**src/rtl/mcu_cmd_sequencer.sv**
```systemverilog
// MCU command sequencer: buffers signed frequency-change events in a small FIFO
// and executes MCU GPIO commands, including a ready/valid DDS phase-increment load.
module mcu_cmd_sequencer #(
  parameter int PHASE_INC_WIDTH = 27,
  parameter int FIFO_DEPTH      = 8
) (
  input  logic                       aclk,
  input  logic                       reset_n,
  input  logic signed [7:0]          fq_change,
  input  logic                       fq_change_valid,
  input  logic [31:0]                from_mcu,
  output logic [31:0]                to_mcu,
  output logic                       fq_irq,
  output logic [PHASE_INC_WIDTH-1:0] phase_inc,
  output logic                       phase_inc_valid,
  input  logic                       phase_inc_ready
);

  localparam int AW = $clog2(FIFO_DEPTH);
  localparam int CW = $clog2(FIFO_DEPTH + 1);

  localparam logic [3:0] CMD_NOP           = 4'h0;
  localparam logic [3:0] CMD_GET_FQ_INC    = 4'h1;
  localparam logic [3:0] CMD_SET_PHASE_INC = 4'h2;
  localparam logic [3:0] CMD_GET_STATUS    = 4'h3;
  localparam logic [3:0] CMD_CLEAR         = 4'h4;

  typedef enum logic [1:0] {
    S_IDLE,
    S_EXEC,
    S_WAIT_DDS,
    S_RESPOND
  } state_t;

  state_t                     r_state;
  logic [31:0]                r_from_mcu_q;
  logic [3:0]                 r_cmd;
  logic [27:0]                r_data;
  logic [31:0]                r_to_mcu;
  logic [PHASE_INC_WIDTH-1:0] r_phase_inc;
  logic                       r_phase_inc_valid;

  logic                       r_fq_valid_prev;
  logic [7:0]                 r_mem [FIFO_DEPTH];
  logic [AW-1:0]              r_wr_ptr;
  logic [AW-1:0]              r_rd_ptr;
  logic [CW-1:0]              r_count;
  logic                       r_overflow;
  logic                       r_fq_irq;

  logic                       w_exec;
  logic                       w_empty;
  logic                       w_full;
  logic                       w_push_req;
  logic                       w_pop;
  logic                       w_clear;
  logic                       w_push;
  logic                       w_drop;
  logic [CW-1:0]              w_count_next;
  logic                       w_overflow_next;
  logic [1:0]                 w_flags_next;
  logic [7:0]                 w_rd_data;
  logic                       w_unused_data;

  // Data bits above the phase-increment width carry no meaning for any command.
  assign w_unused_data = ^r_data;

  assign w_exec     = (r_state == S_EXEC);
  assign w_empty    = (r_count == '0);
  assign w_full     = (r_count == CW'(FIFO_DEPTH));
  assign w_push_req = fq_change_valid & ~r_fq_valid_prev;
  assign w_pop      = w_exec && (r_cmd == CMD_GET_FQ_INC) && !w_empty;
  assign w_clear    = w_exec && (r_cmd == CMD_CLEAR);
  // A pop in the same cycle frees the slot, so a full FIFO still takes the push.
  assign w_push     = w_push_req && !w_clear && (!w_full || w_pop);
  assign w_drop     = w_push_req && !w_clear && w_full && !w_pop;
  assign w_rd_data  = r_mem[r_rd_ptr];

  // NOTE: every always_comb output gets a default first so no latch is inferred.
  always_comb begin
    w_count_next    = r_count;
    w_overflow_next = r_overflow;
    if (w_clear) begin
      w_count_next    = '0;
      w_overflow_next = 1'b0;
    end else begin
      if (w_push && !w_pop) w_count_next = r_count + CW'(1);
      if (!w_push && w_pop) w_count_next = r_count - CW'(1);
      if (w_drop)           w_overflow_next = 1'b1;
    end
  end

  assign w_flags_next = {(w_count_next == '0), w_overflow_next};

  // NOTE: the event storage has no reset; pointers and count alone qualify its contents.
  always_ff @(posedge aclk) begin
    if (w_push) r_mem[r_wr_ptr] <= fq_change;
  end

  // NOTE: sequential state is updated with non-blocking assignments only.
  always_ff @(posedge aclk or negedge reset_n) begin
    if (!reset_n) begin
      r_fq_valid_prev <= 1'b0;
      r_wr_ptr        <= '0;
      r_rd_ptr        <= '0;
      r_count         <= '0;
      r_overflow      <= 1'b0;
      r_fq_irq        <= 1'b0;
    end else begin
      r_fq_valid_prev <= fq_change_valid;
      r_count         <= w_count_next;
      r_overflow      <= w_overflow_next;
      r_fq_irq        <= !w_empty;
      if (w_clear) begin
        r_wr_ptr <= '0;
        r_rd_ptr <= '0;
      end else begin
        if (w_push) r_wr_ptr <= r_wr_ptr + AW'(1);
        if (w_pop)  r_rd_ptr <= r_rd_ptr + AW'(1);
      end
    end
  end

  always_ff @(posedge aclk or negedge reset_n) begin
    if (!reset_n) begin
      r_state           <= S_IDLE;
      r_from_mcu_q      <= '0;
      r_cmd             <= CMD_NOP;
      r_data            <= '0;
      r_to_mcu          <= '0;
      r_phase_inc       <= '0;
      r_phase_inc_valid <= 1'b0;
    end else begin
      r_from_mcu_q <= from_mcu;
      case (r_state)
        S_IDLE: begin
          r_to_mcu[29:28] <= w_flags_next;
          if (r_from_mcu_q[31:28] != CMD_NOP) begin
            r_cmd   <= r_from_mcu_q[31:28];
            r_data  <= r_from_mcu_q[27:0];
            r_state <= S_EXEC;
          end
        end
        S_EXEC: begin
          r_state <= S_RESPOND;
          case (r_cmd)
            CMD_GET_FQ_INC: begin
              // The empty bit reports whether this GET found nothing to pop.
              r_to_mcu <= {1'b1, 1'b0, w_empty, w_overflow_next,
                           w_pop ? {{20{w_rd_data[7]}}, w_rd_data} : 28'd0};
            end
            CMD_SET_PHASE_INC: begin
              r_phase_inc       <= r_data[PHASE_INC_WIDTH-1:0];
              r_phase_inc_valid <= 1'b1;
              r_state           <= S_WAIT_DDS;
            end
            CMD_GET_STATUS: r_to_mcu <= {2'b10, w_flags_next, 28'(r_count)};
            CMD_CLEAR:      r_to_mcu <= {2'b10, w_flags_next, 28'd0};
            default:        r_to_mcu <= {2'b11, w_flags_next, 28'd0};
          endcase
        end
        S_WAIT_DDS: begin
          if (phase_inc_ready) begin
            r_phase_inc_valid <= 1'b0;
            r_to_mcu          <= {2'b10, w_flags_next, 28'd0};
            r_state           <= S_RESPOND;
          end
        end
        S_RESPOND: begin
          if (r_from_mcu_q[31:28] == CMD_NOP) begin
            r_to_mcu[31:30] <= 2'b00;
            r_to_mcu[29:28] <= w_flags_next;
            r_state         <= S_IDLE;
          end
        end
        default: r_state <= S_IDLE;
      endcase
    end
  end

  assign to_mcu          = r_to_mcu;
  assign fq_irq          = r_fq_irq;
  assign phase_inc       = r_phase_inc;
  assign phase_inc_valid = r_phase_inc_valid;

endmodule

```
**config.mk**
```make
export PLATFORM = ihp-sg13g2
export DESIGN_NAME = mcu_cmd_sequencer
export DESIGN_NICKNAME = d
export VERILOG_FILES = /design/src/rtl/mcu_cmd_sequencer.sv
export SDC_FILE = /design/constraint.sdc
export NUM_CORES = 1
export LEC_CHECK = 0
export BUFFER_PORTS_ARGS = -buffer_cell sg13g2_buf_4
export CORE_ASPECT_RATIO = 0.8
export CORE_MARGIN = 22
export CORE_UTILIZATION = 57
export DETAILED_ROUTE_END_ITERATION = 10
export PLACE_DENSITY_LB_ADDON = 0.3
export SETUP_SLACK_MARGIN = 0.05
export SLEW_MARGIN = 10
export SYNTH_ARGS = -nofsm -noshare
export SYNTH_HDL_FRONTEND = slang
export SYNTH_SLANG_ARGS = --single-unit
export TNS_END_PERCENT = 10
```
**constraint.sdc**
```tcl
create_clock -name aclk -period 1.95 [get_ports aclk]
set_input_delay 0.195 -clock aclk [delete_from_list [all_inputs] [get_ports aclk]]
set_output_delay 0.195 -clock aclk [all_outputs]
set_load 0.02 [all_outputs]
```
==> results of run 1 <==
cells by family (layout without fill, tap and decap cells):
| logic type | Yosys count | in the layout |
|---|---|---|
| flops | 181 | 181 |
| mux | 148 | 148 |
| simple gates | 87 | 87 |
| buf+inv | 80 | 273 |
| compound gates | 37 | 37 |
| xor+xnor | 9 | 9 |
| other cells | 1 | 64 |
per-layer routing:
metal | wire (um) | vias up | track usage
Metal1 | - | 2496 | -
Metal2 | 13500 | 2209 | 0.209
Metal3 | 10500 | 64 | 0.129
Metal4 | 191 | 4 | 0
Metal5 | 9 | - | 0
worst paths after layout:
kind | startpoint | to | cells after the start | slack (ns)
setup reg to reg | r_state[0] | r_mem[5][4] | 7 | 0.30
hold / removal | reset_n | phase_inc[6] | 1 | 0.04
hold reg to reg | r_from_mcu_q[28] | r_cmd[0] | 2 | 0.29
max in group asynchronous | reset_n | r_data[21] | 4 | 1.33
min in group aclk | fq_change[6] | r_mem[0][6] | 2 | 0.04
setup / recovery | r_state[0] | r_mem[5][4] | 7 | 0.30
cell usage after synthesis, types with 5 or more instances:
master / instances / share of area
buf_1: 50 / 0.026
mux4_1: 16 / 0.044
nand2b_1: 8 / 0.0053
a221oi_1: 5 / 0.0053
nand2_1: 14 / 0.0074
a22oi_1: 12 / 0.0094
dfrbpq_1: 181 / 0.64
nor2b_1: 6 / 0.0039
mux2_1: 132 / 0.17
nor2_1: 22 / 0.012
o21ai_1: 12 / 0.0079
nand3_1: 11 / 0.0072
inv_1: 16 / 0.0063
and2_1: 5 / 0.0033
buf_2: 5 / 0.0033
buf_4: 8 / 0.0084
xnor2_1: 7 / 0.0074
a21oi_1: 8 / 0.0053
cell type report:
cell class                 count  area (um2)
fill                         825        5820
inverter                      16        87.1
tie                           64         464
clock inverter                11        59.9
clock buffer                  49        1500
sequential                   181        8870
timing repair buffer         197        2540
multi-input combinational    281        4300
where the power goes:
part	switching (mW)	internal (mW)	total (mW)
clock	1.16	2.45	3.62
sequential	0.491	6.61	7.10
combinational	0.785	1.30	2.08
repair_timing:
item,CTS,global route
hold endpoints to repair,32,22
setup buffers,0,0
hold buffers,32,5
state kept, by name (all words and copies together) (netlist names):
signal	cells
fq_irq	1
phase_inc	27
phase_inc_valid	1
r_cmd	4
r_count	4
r_data	27
r_fq_valid_prev	1
r_from_mcu_q	31
r_mem	64
r_overflow	1
r_rd_ptr	3
r_state	2
r_wr_ptr	3
to_mcu	12
per-stage QoR:
step,util,instances
after floorplan,-,606
after global placement,0.662,702
after detailed placement,0.662,702
after CTS,0.751,794
after global routing,0.754,799
final,0.754,799
layout by cell type, fill, tap and decap left out, drive strengths merged, types with 2 or more instances in the layout:
master	Yosys	layout
a21oi	8	8
a221oi	5	5
a22oi	12	12
and2	7	7
buf	64	209
dfrbpq	181	181
dlygate4sd3	0	37
inv	16	27
mux2	132	132
mux4	16	16
nand2	14	14
nand2b	8	8
nand3	11	11
nand4	4	4
nor2	23	23
nor2b	7	7
nor3	4	4
nor4	5	5
o21ai	12	12
tiehi	1	64
xnor2	7	7
xor2	2	2
==> flow_summary.json, run 1 <==
{
  "port_buffers": 103,
  "cts_buffers": 49,
  "min_period_ns": 1.65,
  "arrival_ns": 1.91,
  "critPathSlowestCell": "dfrbpq_1",
  "grt_pass1_vias": 5118,
  "worstSkewPairLatency_ns": 0.38,
  "p_leak_nw": 546,
  "cp_max_fo": 8,
  "place.gp.congestion": 0.584,
  "dp_hpwl_um": 17200,
  "slew_headroom": 0.842,
  "ctsResizeCount": 0,
  "core-area_mm2": 0.0236,
  "power_density_mw_per_mm2": 718,
  "ys_types": 32,
  "synth_comb_area_leader": "multiplexers",
  "cts_root_buf": "buf_8",
  "setup_viol": 0,
  "diodes": 0,
  "drv_fanout": 1,
  "p_total_mw": 12.8,
  "crit_type": "reg -> reg",
  "rsz0062_at_grt": "no",
  "overflow": 0,
  "tritoncts": "built",
  "grt_max_degree": 17,
  "post_drt_wl_per_cell_um": 30.2,
  "synthMuxAreaShare": 0.218,
  "finalMaxSlewViolations": 0,
  "place_area_mm2": 0.0157,
  "hold_class": "in -> async",
  "cpPeakStageDelay_ns": 0.26,
  "max-cap-violations": 0,
  "synthFlopType": "dfrbpq_1",
  "outcome": "complete, but fails checks",
  "violations": "fanout limit",
  "required_ns": 2.21,
  "end_kind": "flop",
  "worstMarginPinSlew_ns": 0.397,
  "worst_slack_ns": 0.297,
  "fp.dieArea_mm2": 0.0400,
  "wirelength_um": 24200,
  "final_area_mm2": 0.0178,
  "nets": 834,
  "netlist_area_mm2": 0.0138,
  "ir_worst_vdd_mv": 7.28,
  "drive_gt1_frac": 0.210,
  "track_usage": 0.0820,
  "cp-start-kind": "flop",
  "fin_crit_sh": 0.848,
  "dpl_worst_slack_ns": 0.308,
  "clockBufferDepth": 3,
  "yosys_warnings": 1,
  "cts_sinks": 181,
  "vias": 4773,
  "clk_pin_slew_ns": 0.03,
  "finalHoldViolCount": 0,
  "synth_compound_area_frac": 0.0278,
  "taps": 0,
  "postSynthCellCount": 543,
  "grt_antenna_before_repair": 0,
  "drtIter0Drc": 178,
  "pin_count": 105,
  "rows": 36,
  "vias_per_cell": 5.97,
  "synth-simple-area-share": 0.0567,
  "synth-seq-cells": 181,
  "cp_top_family": "simple AND/OR/NAND/NOR gates",
  "fp.dieH_um": 183,
  "avgSynthCellArea_um2": 25.4,
  "fin_skew_ns": 0.0196,
  "critPathBufInv": 1,
  "grt_first_pass_wirelength_um": 37300,
  "fmax_mhz": 605,
  "area_growth_pct": 29.1,
  "cts_max_level": 5,
  "die_w_um": 218,
  "fin_setup_tns_ns": 0,
  "synthXorXnorAreaFrac": 0.00946,
  "first_pass_iters": 4,
  "crit_chain": "nor2b_2 > nand4_1 > a221oi_1 > and2_2 > nand3_1 > buf_1 > mux2_1",
  "drc_errors": 0,
  "ant_nets": 0,
  "holdWs_ns": 0.0383,
  "seq_area_frac_synth": 0.642,
  "initial_core_util": 0.584
}
Power figures use the tool's default switching activity.
==> run 2: changes to the inputs <==
--- a/config.mk
+++ b/config.mk
@@ -5,10 +5,11 @@
 export SDC_FILE = /design/constraint.sdc
 export NUM_CORES = 1
 export LEC_CHECK = 0
+export ABC_AREA = 1
 export BUFFER_PORTS_ARGS = -buffer_cell sg13g2_buf_4
 export CORE_ASPECT_RATIO = 0.8
 export CORE_MARGIN = 22
-export CORE_UTILIZATION = 57
+export CORE_UTILIZATION = 51
 export DETAILED_ROUTE_END_ITERATION = 10
 export PLACE_DENSITY_LB_ADDON = 0.3
 export SETUP_SLACK_MARGIN = 0.05
==> constraint.sdc (replaced) <==
create_clock -name aclk -period 1.4 [get_ports aclk]
set_input_delay 0.14 -clock aclk [delete_from_list [all_inputs] [get_ports aclk]]
set_output_delay 0.14 -clock aclk [all_outputs]
set_load 0.02 [all_outputs]
==> run 2 against run 1 <==
The flow still finishes with violations (fanout limit). Via count increased by 23%. Clock power increased by 40%. Non-clock buffer count increased by 44. Final cell count increased by 34%. Core utilization decreased by 5.6 points. Wire length increased by 8.9%. Critical path depth increased by 8. Final area increased by 3.1%. Die area increased by 9.0%. Flip-flop and latch count unchanged. Largest power group unchanged.
==> flow_summary.json, run 2 <==
{
  "outcome": "complete, but fails checks",
  "violations": "fanout limit",
  "yosys_warnings": 1,
  "fp.dieArea_mm2": 0.0436,
  "drtIter0Drc": 270,
  "nets": 1105,
  "initial_core_util": 0.524,
  "critPathSlowestCell": "dfrbpq_1",
  "power_density_mw_per_mm2": 1050,
  "required_ns": 1.66,
  "pin_count": 105,
  "worstMarginPinSlew_ns": 0.227,
  "port_buffers": 103,
  "core-area_mm2": 0.0263,
  "worstSkewPairLatency_ns": 0.38,
  "die_w_um": 228,
  "grt_pass1_vias": 6042,
  "fin_crit_sh": 0.988,
  "drv_fanout": 1,
  "avgSynthCellArea_um2": 18.1,
  "area_growth_pct": 33.2,
  "synth-seq-cells": 181,
  "cts_max_level": 5,
  "ys_types": 25,
  "synthTopCellsByArea": "dfrbpq_1 64%, o21ai_1 7.1%, nand2_1 6.9%",
  "cts_root_buf": "buf_8",
  "cts_buffers": 49,
  "worstHoldPathCells": 4,
  "taps": 0,
  "rsz0062_at_grt": "yes",
  "largest_register": "r_mem",
  "synth_top_area_cell": "dfrbpq_1",
  "layout_commonest_cell": "dfrbpq_1",
  "hold_class": "in -> reg",
  "cp_max_fo": 6,
  "ant_nets": 0,
  "grt_antenna_before_repair": 0,
  "arrival_ns": 1.64,
  "min_period_ns": 1.38,
  "clk_pin_slew_ns": 0.03,
  "grt_first_pass_wirelength_um": 40600,
  "track_usage": 0.0805,
  "drt-metal2-wl_um": 14100,
  "post_drt_wl_per_cell_um": 24.6,
  "wl_metal4_um": 650,
  "layout_top_registers": "r_mem (64), r_from_mcu_q (31)",
  "vias": 5860,
  "wirelength_um": 26300,
  "end_kind": "flop",
  "p_leak_nw": 659,
  "place_area_mm2": 0.0160,
  "fmax_mhz": 723,
  "finalMaxSlewViolations": 0,
  "overflow": 0,
  "vias_per_cell": 5.48,
  "drc_errors": 0,
  "synth.most_common_cell": "dfrbpq_1",
  "diodes": 0,
  "cts_sinks": 181,
  "tritoncts": "built",
  "synthFlopType": "dfrbpq_1",
  "place.gp.congestion": 0.534,
  "fin_skew_ns": 0.0145,
  "ir_worst_vdd_mv": 18.3,
  "seq_area_frac_synth": 0.643,
  "rr_worst_depth": 15,
  "netlist_area_mm2": 0.0138,
  "ys_top_cells_by_count": "181 x dfrbpq_1, 131 x nand2_1, 108 x o21ai_1",
  "layout.cells.most_common_list": "176 x dfrbpq_1, 122 x nand2_1, 119 x buf_4, 108 x o21ai_1, 77 x buf_1",
  "first_pass_iters": 5,
  "cpPeakStageDelay_ns": 0.19,
  "top_layer_used": "Metal5",
  "postSynthCellCount": 764,
  "crit_chain": "nor2_1 > nand3_1 > buf_4 > nor2_2 > inv_2 > buf_1 > nand3_1 > nand3_1 > nand2_1 > nor2b_2 > nor2_2 > nand2_2 > nor2_2 > nor2b_2 > nor2b_2",
  "clockBufferDepth": 3,
  "max-cap-violations": 0,
  "holdWs_ns": 0.0525,
  "drive_gt1_frac": 0.204,
  "p_total_mw": 19.2,
  "synth.top_cell.area_share": 0.643,
  "cp_top_family": "simple AND/OR/NAND/NOR gates",
  "cp-start-kind": "flop",
  "finalHoldViolCount": 0,
  "crit_cells": 15,
  "wl_metal3_um": 11500,
  "fp.dieH_um": 191,
  "setup_viol": 0,
  "grt_max_degree": 17,
  "slew_headroom": 0.909,
  "rows": 38,
  "critPathBufInv": 3,
  "final_area_mm2": 0.0184,
  "crit_type": "reg -> reg",
  "largest_reg_flops": 64,
  "dp_hpwl_um": 18600
}
-- run 2: changes by cell type in the layout (fill, tap and decap cells not counted), sizes merged, moves of 16 or more --
| cell | change |
|---|---|
| nor2 | +26 |
| o21ai | +96 |
| a21oi | +24 |
| inv | +51 |
| nand2b | +26 |
| mux4 | -16 |
| nand2 | +119 |
| nand3 | +50 |
| buf | +48 |
| mux2 | -113 |
-- run 2: final timing paths --
kind | from | to | slack, ns
worst min-delay path | phase_inc_ready | phase_inc_valid | 0.05
worst max register to register | r_cmd[2] | to_mcu[29] | 0.02
min in group asynchronous | reset_n | r_from_mcu_q[18] | 0.36
worst min register to register | r_from_mcu_q[11] | r_data[11] | 0.28
max in group asynchronous | reset_n | to_mcu[3] | 0.51
worst max-delay path | r_cmd[2] | to_mcu[29] | 0.02
-- run 2: stage by stage --
stage          setup WS [ns]  cells  setup TNS [ns]  utilization
3_5_place_dp         0.00732    961               0        0.607
6_report              0.0164   1070               0        0.698
3_3_place_gp          0.0489    961               0        0.607
2_1_floorplan         0.0868    827               0            -
4_1_cts               0.0476   1057               0        0.689
5_1_grt              -0.0502   1070          -0.156        0.698
-- run 2: power by group --
| group | total [mW] | internal [mW] | switching, mW |
|---|---|---|---|
| clock network | 5.05 | 3.41 | 1.64 |
| registers | 10.1 | 9.45 | 0.642 |
| logic | 4.07 | 1.85 | 2.22 |
| total | 19.2 | 14.7 | 4.50 |
-- run 2: cell families (layout without fill, tap and decap cells) --
logic type	after synthesis	after routing	synth area share
compound gates	147	147	0.0975
buf+inv	125	368	0.0619
flops	181	181	0.643
mux	19	19	0.0250
other cells	1	64	0.000526
simple gates	291	291	0.172
-- run 2: what timing repair did --
action / 4_1_cts / 5_1_grt
hold endpoints to repair: 33 / 0
hold buffers: 33 / 0
pin swaps: 4 / 12
endpoints found under the setup margin: 32 / 80
setup buffers: 3 / 13
resized for setup: 11 / 34
-- run 2: routing by layer --
metal | global-route usage | vias to the layer above
Metal1 | - | 3164
Metal2 | 0.200 | 2597
Metal3 | 0.129 | 97
Metal4 | 0.00112 | 2
Metal5 | 0 | -
-- run 2: layout make-up --
| class | instances | area, um2 |
|---|---|---|
| inverters | 67 | 383 |
| multi-input cells | 457 | 4120 |
| flip-flops and latches | 181 | 8880 |
| repair buffers | 241 | 2980 |
| fillers | 1138 | 7950 |
| tie cells | 64 | 464 |
| clock inverters | 11 | 59.9 |
| clock buffers | 49 | 1500 |
-- run 2: worst register-to-register path: cells and delay by family (launching register included) --
kind,cells,stage delay [ns]
simple gates,12,0.85
buf+inv,3,0.27
flops,1,0.19
